--- src/rtl/wb_commit_unit.sv ---
// rtl/wb_commit_unit.sv - writeback commit: value select, conditional commit, regfile, C/Z flags
//
// Purpose: consumes the MEM/WB pipeline register outputs, picks the writeback
// value, decides whether the instruction commits, and updates the 8x16
// register file, the C/Z flags, the last committed PC and the commit counter.
//
// Ports:
//   clk, rst_n                 clock (rising edge), asynchronous active-low reset
//   alu_result_wb              ALU result
//   memrd_data_wb              load data
//   imm9_0_pad_wb              LHI immediate, already padded
//   pc_wb                      PC of the instruction in WB
//   regdst_wb                  destination register
//   regwrite_wb                instruction intends to write (0 = bubble)
//   memtoreg_wb                select load data
//   aluop_wb                   operation code
//   cz_wb, prev_cz_wb          condition field and {C,Z} seen at execute
//   alu_carry_wb               carry-out of the ALU op
//   rd_addr_a/b, rd_data_a/b   ID read ports with write-through bypass
//   wb_en, wb_addr, wb_data    commit strobe, address and value this cycle
//   flag_c, flag_z             architectural flags
//   pc_commit                  PC of the last committed instruction
//   commit_count               number of committed writes (wraps)

module wb_commit_unit #(
  parameter logic [3:0] OP_ADD = 4'b0000,
  parameter logic [3:0] OP_ADI = 4'b0001,
  parameter logic [3:0] OP_NDU = 4'b0010,
  parameter logic [3:0] OP_LHI = 4'b0011,
  parameter logic [3:0] OP_LW  = 4'b0100
) (
  input  logic        clk,
  input  logic        rst_n,
  input  logic [15:0] alu_result_wb,
  input  logic [15:0] memrd_data_wb,
  input  logic [15:0] imm9_0_pad_wb,
  input  logic [15:0] pc_wb,
  input  logic [2:0]  regdst_wb,
  input  logic        regwrite_wb,
  input  logic        memtoreg_wb,
  input  logic [3:0]  aluop_wb,
  input  logic [1:0]  cz_wb,
  input  logic [1:0]  prev_cz_wb,
  input  logic        alu_carry_wb,
  input  logic [2:0]  rd_addr_a,
  input  logic [2:0]  rd_addr_b,
  output logic [15:0] rd_data_a,
  output logic [15:0] rd_data_b,
  output logic        wb_en,
  output logic [2:0]  wb_addr,
  output logic [15:0] wb_data,
  output logic        flag_c,
  output logic        flag_z,
  output logic [15:0] pc_commit,
  output logic [15:0] commit_count
);

  logic [15:0] regs [8];
  logic        cond_ok;
  logic        is_cond_op;

  always_comb begin
    wb_data = alu_result_wb;
    if (memtoreg_wb) begin
      wb_data = memrd_data_wb;
    end else if (aluop_wb == OP_LHI) begin
      wb_data = imm9_0_pad_wb;
    end
  end

  // Only the ADD and NDU families are predicated on the stored flags.
  always_comb begin
    is_cond_op = (aluop_wb == OP_ADD) || (aluop_wb == OP_NDU);
    cond_ok    = 1'b1;
    if (is_cond_op) begin
      case (cz_wb)
        2'b10:   cond_ok = prev_cz_wb[1];
        2'b01:   cond_ok = prev_cz_wb[0];
        default: cond_ok = 1'b1;
      endcase
    end
  end

  // A bubble (regwrite_wb=0) forces the strobe low regardless of X elsewhere.
  assign wb_en   = rst_n & regwrite_wb & cond_ok;
  assign wb_addr = regdst_wb;

  assign rd_data_a = (wb_en && (rd_addr_a == regdst_wb)) ? wb_data : regs[rd_addr_a];
  assign rd_data_b = (wb_en && (rd_addr_b == regdst_wb)) ? wb_data : regs[rd_addr_b];

  always_ff @(posedge clk or negedge rst_n) begin
    if (!rst_n) begin
      for (int i = 0; i < 8; i++) begin
        regs[i] <= 16'h0000;
      end
      flag_c       <= 1'b0;
      flag_z       <= 1'b0;
      pc_commit    <= 16'h0000;
      commit_count <= 16'h0000;
    end else if (wb_en) begin
      regs[regdst_wb] <= wb_data;
      pc_commit       <= pc_wb;
      commit_count    <= commit_count + 16'h0001;
      if ((aluop_wb == OP_ADD) || (aluop_wb == OP_ADI)) begin
        flag_c <= alu_carry_wb;
        flag_z <= (wb_data == 16'h0000);
      end else if (aluop_wb == OP_NDU) begin
        flag_z <= (wb_data == 16'h0000);
      end else if ((aluop_wb == OP_LW) && memtoreg_wb) begin
        flag_z <= (memrd_data_wb == 16'h0000);
      end
    end
  end

endmodule

--- config.mk ---
export PLATFORM = ihp-sg13g2
export DESIGN_NAME = wb_commit_unit
export DESIGN_NICKNAME = d
export VERILOG_FILES = /design/src/rtl/wb_commit_unit.sv
export SDC_FILE = /design/constraint.sdc
export NUM_CORES = 1
export LEC_CHECK = 0
export BUFFER_PORTS_ARGS = -buffer_cell sg13g2_buf_1
export CAP_MARGIN = 40
export CORE_ASPECT_RATIO = 1.25
export CORE_UTILIZATION = 40
export CTS_CLUSTER_SIZE = 7
export DETAILED_ROUTE_END_ITERATION = 10
export PLACE_DENSITY_LB_ADDON = 0.15
export SYNTH_ARGS = -nofsm -noshare
export SYNTH_HDL_FRONTEND = slang
export SYNTH_SLANG_ARGS = --single-unit
--- constraint.sdc ---
create_clock -name clk -period 3.65 [get_ports clk]
set_input_delay 0.365 -clock clk [delete_from_list [all_inputs] [get_ports clk]]
set_output_delay 0.365 -clock clk [all_outputs]
set_load 0.02 [all_outputs]
==> out/qor.csv, run 1 <==
metric,value,unit
sequential cell area fraction in the yosys report,47.1,%
Max stage delay on crit path,350,ps
fraction of layout cells with a size suffix above 1,6.53,%
fill cell count,2304,
die width,219,µm
PD cells,314,nW/µm²
Rel. slew slack,75.1,%
Layout area overhead,15.6,%
CTS resizes,0,
Seq pwr share,51.8,%
Worst path slowest cell,buf_1,
internal cell power,4.84,mW
final hold slack,178,ps
"CTS clk-pin slew, worst paths",30,ps
hold crit path type,input pin to flop,
logic gate share of total power,17.2,%
Metal2 WL,20.5,mm
crit path cell chain,"buf_1, nand2_1, or2_1, nor4_2, buf_1, mux2_1, buf_1",
PnR worst setup slack,1210,ps
"Setup Fix Bufs, Post-CTS",0,
setup violators final,0,
DR WL Metal4,959,µm
Fin. Hold Viols,0,
Clock Power Share,31.0,%
dpl ws,1170,ps
maxcap violations,0,
Initial Util,40.6,%
CTS tree,done,
CTS Buf Count,49,
"Design Area, Final",19500,µm²
Pleak,1520,nW
total number of vias,6386,
CTS max path bufs,3,
# port buffers,171,
GPL Wtd Cong,0.568,
most frequent CP cell,buf_1,
max-fanout violation count,1,
tap cells,0,
worst skew pair latency,370,ps
row count,60,
Cells after Synth,658,
wire length on Metal3,17.2,mm
"wirelength, routed",38.7,mm
share of the synthesized area in the top cell type,47.1,%
"Avg Cell Area, Syn",25.6,µm²
post-synth top area cell,dfrbpq_1,
ANT nets after route,0,
Worst Tran Pin Value,624,ps
top post-synthesis cells by area,"dfrbpq_1 (47%), mux2_1 (26%), mux4_1 (14%)",
Worst Path Max Fanout,8,
H-Tree Depth,5,
clk sinks,162,
residual DRC count,0,
largest net degree at the start of global routing,17,
die area,57800,µm²
Post-DP Area,18000,µm²
Multi-input gate area,8000,µm²
Mapped Area,16900,µm²
critical path startpoint category,input pin,
post-layout util,47.0,%
DRT Pass-1 Iters,4,
critical path class,input pin to output port,
Die Y,265,µm
setup TNS,0,ps
final worst-path cycle share,67.0,%
Ports,172,
"Data required, critical path",3280,ps
Vias/cell,7.06,
status,"finished, violations left",
Final Skew,2.55,ps
VDD IR max,4960,µV
Crit path max-delay family,simple AND/OR/NAND/NOR gates,
core area,41500,µm²
hold_buf cts,0,
grt ovf,0,
CTS root buffer,buf_8,
RSZ-0062 raised after global routing,false,
drt wl/cell,42.9,µm
drt initial violations,292,
max frequency,409,MHz
arrival time worst endpoint,2080,ps
Synth Warn #,1,
antenna violations before repair,0,
CP Buf/Inv Count,3,
GRT Util Overall,8.95,%
Syn Nets,744,
#FFs+latches synth,162,
crit path capture type,output port,
nets,990,
ANT cells,0,
min Tclk post-route,2440,ps
violated checks,max-fanout violations,
register area,7940,µm²
synth unique cells,29,
vias in the first global route,7090,
sw frac,20.7,%
first-pass GRT wire length,57.2,mm
Slew Limit Fails,0,
Psw,1.27,mW
DP HPWL,30.0,mm
## layout make-up
type / count / share of cell area [%]
Clock buffer: 49 / 7.72
Clock inverter: 2 / 0.0559
Inverter: 12 / 0.400
Multi-Input combinational cell: 410 / 41.1
Sequential cell: 162 / 40.7
Timing Repair Buffer: 269 / 10.0
## state kept, by name, summed over array words and instances (netlist names)
name	count
regs	128
commit_count	16
pc_commit	16
flag_c	1
flag_z	1
## metrics by stage
step | instances | power, mW
final | 904 | 6.11
after global routing | 904 | 6.32
after CTS | 904 | 6.14
after detailed placement | 853 | 4.24
after global placement | 853 | 4.21
after floorplan | 658 | 3.89
## kinds of logic after synthesis
group                     count (synthesis)  synth area share [%]
AOI/OAI and AO/OA                        14                 0.947
xor gates and xnor gates                 22                  1.89
and+or+nand+nor                          73                  4.63
buffers and inverters                    86                  5.47
DFF                                     162                  47.1
muxes                                   301                  40.0
## cells in the mapped netlist (all sizes together)
cell      n
a21o      1
a21oi     3
a221oi    5
a22oi     1
and2      2
and3      2
buf      74
dfrbpq  162
inv      12
mux2    237
mux4     64
nand2     8
nand2b    2
nand3     7
nand4    11
nor2      9
nor2b     5
nor3      5
nor4     16
o21ai     4
or2       3
or4       3
xnor2    11
xor2     11
## layer usage
layer | track usage (%) | up-vias | share of wire [%]
Metal5 | 0 | - | 0.057
Metal4 | 0.376 | 2 | 2.5
Metal3 | 14.2 | 117 | 45
Metal2 | 22.1 | 3109 | 53
Metal1 | - | 3158 | -
## worst paths after layout
| path | start | to | slack (ps) | cells past startpoint |
|---|---|---|---|---|
| hold reg to reg | commit_count[12] | commit_count[12] | 290 | 1 |
| max in group asynchronous | rst_n | regs[109] | 1900 | 7 |
| setup reg to reg | commit_count[0] | commit_count[15] | 2300 | 6 |
| min in group asynchronous | rst_n | regs[115] | 400 | 1 |
| hold / removal | pc_wb[8] | pc_commit[8] | 180 | 2 |
| setup / recovery | rst_n | rd_data_a[6] | 1210 | 7 |
## worst register-to-register path, stage by stage, from the launching register on
cell	delay, ps
dfrbpq_1	240
nand3_1	190
nor2_1	100
nand2_1	100
nor4_2	300
nand4_1	190
xnor2_1	120
## cell usage in the layout, fill, tap and decap left out, types with 3 or more instances in the layout
cell type,count
buf_1,267
mux2_1,237
dfrbpq_1,162
mux4_1,64
buf_8,33
buf_16,16
inv_1,13
xor2_1,11
nand4_1,11
xnor2_1,11
nor2_1,9
nor4_1,9
nand2_1,8
nor4_2,7
nand3_1,7
nor2b_1,5
a221oi_1,5
nor3_1,5
o21ai_1,4
or2_1,3
a21oi_1,3
or4_1,3
## power groups by stage
stage                     logic (mW)  clock network (mW)  registers [mW]
after floorplan                0.742                   0            3.14
after global placement          1.04                   0            3.17
after detailed placement        1.06                   0            3.18
after CTS                       1.06                1.91            3.17
after global routing            1.13                1.99            3.20
final                           1.05                1.89            3.17
Note: power is estimated with default switching activity, not from simulation.
==> run 2, diff against run 1 <==
Clock period 3.65 ns to 1.98 ns, I/O delays scaled along.
==> out/qor.csv, run 2 (synthesis gave the netlist of run 1 again) <==
metric,value,unit,change
Fin. Hold Viols,0,,unchanged
ANT cells,0,,unchanged
first-pass GRT wire length,57.7,mm,was 57.2 mm
"Design Area, Final",20000,µm²,was 19500 µm²
Worst Path Max Fanout,8,,unchanged
max frequency,541,MHz,
die area,57800,µm²,unchanged
row count,60,,unchanged
Post-DP Area,18300,µm²,was 18000 µm²
CTS Buf Count,49,,unchanged
reg2reg path depth,6,,unchanged
fraction of layout cells with a size suffix above 1,9.18,%,was 6.53%
H-Tree Depth,5,,unchanged
Final Skew,3.44,ps,was 2.55 ps
Cells after DPL,876,,was 853
# port buffers,171,,unchanged
"Data required, critical path",1780,ps,was 3280 ps
most frequent cells in the layout,"buf_1 (263), mux2_1 (237), dfrbpq_1 (162)",,"was buf_1 (267), mux2_1 (237), dfrbpq_1 (162)"
Pleak,1500,nW,was 1520 nW
vias in the first global route,7177,,was 7090
CTS tree,done,,unchanged
min Tclk post-route,1850,ps,
setup TNS,0,ps,unchanged
Vias/cell,6.99,,was 7.06
Worst Tran Pin Value,697,ps,was 624 ps
reg-to-reg setup timing slack,680,ps,was 2300 ps
max reg flops,128,,unchanged
setup violators final,0,,unchanged
CTS root buffer,buf_8,,unchanged
crit path to,rd_data_a[12],,was rd_data_a[6]
grt ovf,0,,unchanged
maxcap violations,0,,unchanged
GRT Util Overall,9.11,%,was 8.95%
worst r2r src,commit_count[0],,unchanged
reg-to-reg endpoint,commit_count[10],,was commit_count[15]
PD cells,564,nW/µm²,was 314 nW/µm²
Regs by FF count,"regs: 128 flops, commit_count: 16 flops, pc_commit: 16 flops",,unchanged
non-filler instance count after layout,937,,was 904
drt initial violations,395,,was 292
nets,1023,,was 990
clk sinks,162,,unchanged
Slew Limit Fails,0,,unchanged
residual DRC count,0,,unchanged
Initial Util,40.6,%,unchanged
ANT nets after route,0,,unchanged
violated checks,max-fanout violations,,unchanged
DP HPWL,30.9,mm,was 30.0 mm
worst skew pair latency,370,ps,about the same
drt wl/cell,42.0,µm,was 42.9 µm
Layout area overhead,18.7,%,was 15.6%
GPL Wtd Cong,0.582,,was 0.568
arrival time worst endpoint,1650,ps,was 2080 ps
"Setup Fix Bufs, Post-CTS",0,,unchanged
highest metal layer used by the detailed router,Metal4,,was Metal5
status,"finished, violations left",,unchanged
wire length on Metal3,16.9,mm,was 17.2 mm
largest net degree at the start of global routing,17,,unchanged
final worst-path cycle share,93.3,%,
DR WL Metal4,1.30,mm,was 959 µm
Ports,172,,unchanged
core area,41500,µm²,unchanged
hold crit path type,input pin to flop,,unchanged
max-fanout violation count,1,,unchanged
total number of vias,6550,,was 6386
die width,219,µm,unchanged
crit path capture type,output port,,unchanged
"CTS clk-pin slew, worst paths",30,ps,about the same
final hold slack,23.4,ps,was 178 ps
CP startpoint,cz_wb[1],,was rst_n
Metal2 WL,21.1,mm,was 20.5 mm
critical path class,input pin to output port,,unchanged
"wirelength, routed",39.3,mm,was 38.7 mm
Rel. slew slack,72.2,%,was 75.1%
antenna violations before repair,0,,unchanged
critical path startpoint category,input pin,,unchanged
"Most flops, register",regs,,unchanged
"commonest non-fill, non-tap cell in the layout",buf_1,,unchanged
CTS max path bufs,3,,unchanged
RSZ-0062 raised after global routing,false,,unchanged
tap cells,0,,unchanged
DRT Pass-1 Iters,4,,unchanged
VDD IR max,8980,µV,was 4960 µV
Die Y,265,µm,unchanged
## run 2: cell count changes in the layout (fill, tap and decap cells not counted)
cell and delta:
buf_2 +11, dlygate4sd3_1 +10, buf_4 +9, buf_8 +7, buf_1 -4
## run 2: layer usage
layer   track usage [%]  vias up
Metal1                -     3237
Metal3             13.7      169
Metal5                0        -
Metal2             23.6     3144
Metal4            0.299        0
## run 2: area by class of cell
class,instances,area (µm²)
fillers,2261,21500
inverters,12,78.0
flip-flops and latches,162,7940
repair buffers,302,2490
multi-input cells,410,8000
clock inverters,2,10.9
clock buffers,49,1500
## run 2: power breakdown
group / internal (mW) / switching, mW
Combinational: 1.11 / 0.857
Clock: 2.40 / 1.09
Sequential: 5.44 / 0.395
Total: 8.95 / 2.34
## run 2: worst min path at each step
stage	from	end	slack (ps)	cells after the start
6_report	pc_wb[0]	pc_commit[0]	20	2
5_1_grt	pc_wb[9]	pc_commit[9]	2	2
4_1_cts	pc_wb[9]	pc_commit[9]	1	2
3_5_place_dp	commit_count[15]	commit_count[15]	280	1
3_3_place_gp	commit_count[15]	commit_count[15]	270	1
2_1_floorplan	rst_n	commit_count[0]	300	0
## run 2: metrics by stage
stage	total power, mW	worst slack, ps	utilization [%]
global placement	7.78	19.5	44.2
CTS	11.3	48.1	48.2
floorplan	7.16	463	-
finish	11.3	132	48.3
detailed placement	7.84	25.4	44.2
global route	11.7	1.02	48.3
## run 2: timing repair
item	CTS	global route
resized for setup	0	3
setup endpoints to repair	0	16
hold buffers	10	0
hold endpoints to repair	10	0
## run 2: worst max-delay path, stage by stage
cell	delay [ps]
buf_1	60
nor2b_1	70
mux2_1	140
and3_1	110
or2_1	170
buf_1	130
nor4_2	160
buf_1	150
buf_4	160
mux2_1	180
buf_1	120
==> run 3, diff against run 2 <==
Settings changed: REMOVE_ABC_BUFFERS set to 1.
==> out/qor.csv, run 3 (synthesis gave the netlist of run 1 again) <==
metric,value,unit,change
status,"finished, violations left",,unchanged
violated checks,max-fanout violations,,unchanged
critical path class,input pin to output port,,unchanged
fraction of layout cells with a size suffix above 1,9.51,%,was 9.18%
H-Tree Depth,5,,unchanged
Pleak,1490,nW,was 1500 nW
PD cells,562,nW/µm²,was 564 nW/µm²
"Setup Fix Bufs, Post-CTS",0,,unchanged
GPL Wtd Cong,0.609,,was 0.582
logic gate share of total power,17.4,%,about the same
die area,57800,µm²,unchanged
most frequent cells in the layout,"buf_1 (265), mux2_1 (237), dfrbpq_1 (162)",,"was buf_1 (263), mux2_1 (237), dfrbpq_1 (162)"
Seq pwr share,51.7,%,about the same
Layout area overhead,19.1,%,was 18.7%
internal cell power,8.95,mW,about the same
Post-DP Area,18400,µm²,was 18300 µm²
critical path startpoint category,input pin,,unchanged
grt ovf,0,,unchanged
Rel. slew slack,73.6,%,was 72.2%
row count,60,,unchanged
Regs by FF count,"regs: 128 flops, commit_count: 16 flops, pc_commit: 16 flops",,unchanged
ANT nets after route,0,,unchanged
worst r2r src,commit_count[0],,unchanged
most frequent CP cell,buf_1,,unchanged
VDD IR max,8310,µV,was 8980 µV
Vias/cell,6.95,,was 6.99
Die Y,265,µm,unchanged
CTS max path bufs,3,,unchanged
vias in the first global route,7385,,was 7177
# port buffers,171,,unchanged
crit path capture type,output port,,unchanged
total number of vias,6575,,was 6550
WP depth,10,,was 11
crit path cell chain,"buf_1, nor2b_1, mux2_1, and3_1, or2_1, buf_1, nor4_2, buf_2, mux2_1, buf_1",,"was buf_1, nor2b_1, mux2_1, and3_1, or2_1, buf_1, nor4_2, buf_1, buf_4, mux2_1, buf_1"
dpl ws,44.9,ps,was 25.4 ps
reg2reg path depth,6,,unchanged
tap cells,0,,unchanged
clk sinks,162,,unchanged
drt wl/cell,42.7,µm,was 42.0 µm
Slew Limit Fails,0,,unchanged
Worst Tran Pin Value,662,ps,was 697 ps
Psw,2.34,mW,about the same
hold crit path type,input pin to flop,,unchanged
drt initial violations,375,,was 395
CP Buf/Inv Count,4,,was 5
first-pass GRT wire length,59.6,mm,was 57.7 mm
"Data required, critical path",1780,ps,about the same
worst skew pair latency,370,ps,about the same
Worst Path Max Fanout,8,,unchanged
largest net degree at the start of global routing,17,,unchanged
Worst path slowest cell,buf_2,,was mux2_1
PnR worst setup slack,123,ps,was 132 ps
CTS Buf Count,49,,unchanged
"commonest non-fill, non-tap cell in the layout",buf_1,,unchanged
maxcap violations,0,,unchanged
CTS root buffer,buf_8,,unchanged
nets,1032,,was 1023
reg-to-reg endpoint,commit_count[15],,was commit_count[10]
ANT cells,0,,unchanged
reg-to-reg setup timing slack,670,ps,was 680 ps
Crit path max-delay family,simple AND/OR/NAND/NOR gates,,was buffers and inverters
"Design Area, Final",20100,µm²,was 20000 µm²
hold path endpoint,flag_c,,was pc_commit[0]
RSZ-0062 raised after global routing,false,,unchanged
Max stage delay on crit path,230,ps,was 180 ps
wire length on Metal3,18.4,mm,was 16.9 mm
antenna violations before repair,0,,unchanged
sw frac,20.7,%,about the same
max frequency,538,MHz,was 541 MHz
Fin. Hold Viols,0,,unchanged
final worst-path cycle share,93.8,%,was 93.3%
max reg flops,128,,unchanged
die width,219,µm,unchanged
CTS resizes,0,,unchanged
Final Skew,6.71,ps,was 3.44 ps
core area,41500,µm²,unchanged
DP HPWL,32.0,mm,was 30.9 mm
residual DRC count,0,,unchanged
"CTS clk-pin slew, worst paths",30,ps,about the same
GRT Util Overall,9.36,%,was 9.11%
Clock Power Share,30.9,%,about the same
Hold Path Stages,2,,unchanged
fill cell count,2241,,was 2261
hold_sp,alu_carry_wb,,was pc_wb[0]
hold_buf cts,13,,was 10
"wirelength, routed",40.4,mm,was 39.3 mm
Ports,172,,unchanged
setup violators final,0,,unchanged
min Tclk post-route,1860,ps,was 1850 ps
DR WL Metal4,1.22,mm,was 1.30 mm
Initial Util,40.6,%,unchanged
max-fanout violation count,1,,unchanged
"Most flops, register",regs,,unchanged
CTS tree,done,,unchanged
Metal2 WL,20.8,mm,was 21.1 mm
DRT Pass-1 Iters,4,,unchanged
arrival time worst endpoint,1660,ps,was 1650 ps
[run 3: cell types whose count changed in the layout (fill, tap and decap cells not counted)]
| cell | before | now |
|---|---|---|
| buf_1 | 263 | 265 |
| dlygate4sd3_1 | 10 | 13 |
| buf_2 | 13 | 23 |
| buf_4 | 9 | 3 |
[run 3: stage by stage]
step | hold slack (ps) | utilization (%) | power [mW] | instances | setup TNS (ps)
final | 26.1 | 48.4 | 11.3 | 946 | 0
after CTS | 3.38 | 48.4 | 11.3 | 946 | 0
after global placement | 274 | 44.2 | 7.79 | 882 | 0
after global routing | 8.52 | 48.4 | 11.7 | 946 | 0
after detailed placement | 280 | 44.2 | 7.83 | 882 | 0
after floorplan | 295 | - | 7.07 | 584 | -1160
[run 3: worst max-delay path by stage]
stage                  start      endpoint  slack (ps)
floorplan           cz_wb[1]       regs[0]         -20
CTS                 cz_wb[1]  rd_data_b[1]         120
detailed placement     rst_n      regs[20]          40
global route        cz_wb[1]  rd_data_b[1]          10
finish              cz_wb[1]  rd_data_b[1]         120
global placement       rst_n      regs[20]         100
[run 3: area by class of cell]
class	instances	area, µm²	area share, %
Clock buffer	49	1500	7.49
Clock inverter	2	10.9	0.0542
Inverter	12	78.0	0.389
Multi-Input combinational cell	410	8000	39.8
Sequential cell	162	7940	39.5
Timing Repair Buffer	311	2550	12.7
[run 3: routing by layer]
layer   vias to the layer above  share of wire, %  track usage [%]
Metal5                        -                 0                0
Metal4                        0               3.0            0.445
Metal1                     3256                 -                -
Metal3                      111                46             15.2
Metal2                     3208                51             22.6
[run 3: power groups by stage]
stage	Sequential, mW	Combinational, mW	Clock [mW]
after floorplan	5.79	1.27	0
after global placement	5.85	1.94	0
after detailed placement	5.87	1.96	0
after CTS	5.84	1.99	3.51
after global routing	5.91	2.13	3.65
final	5.84	1.97	3.48
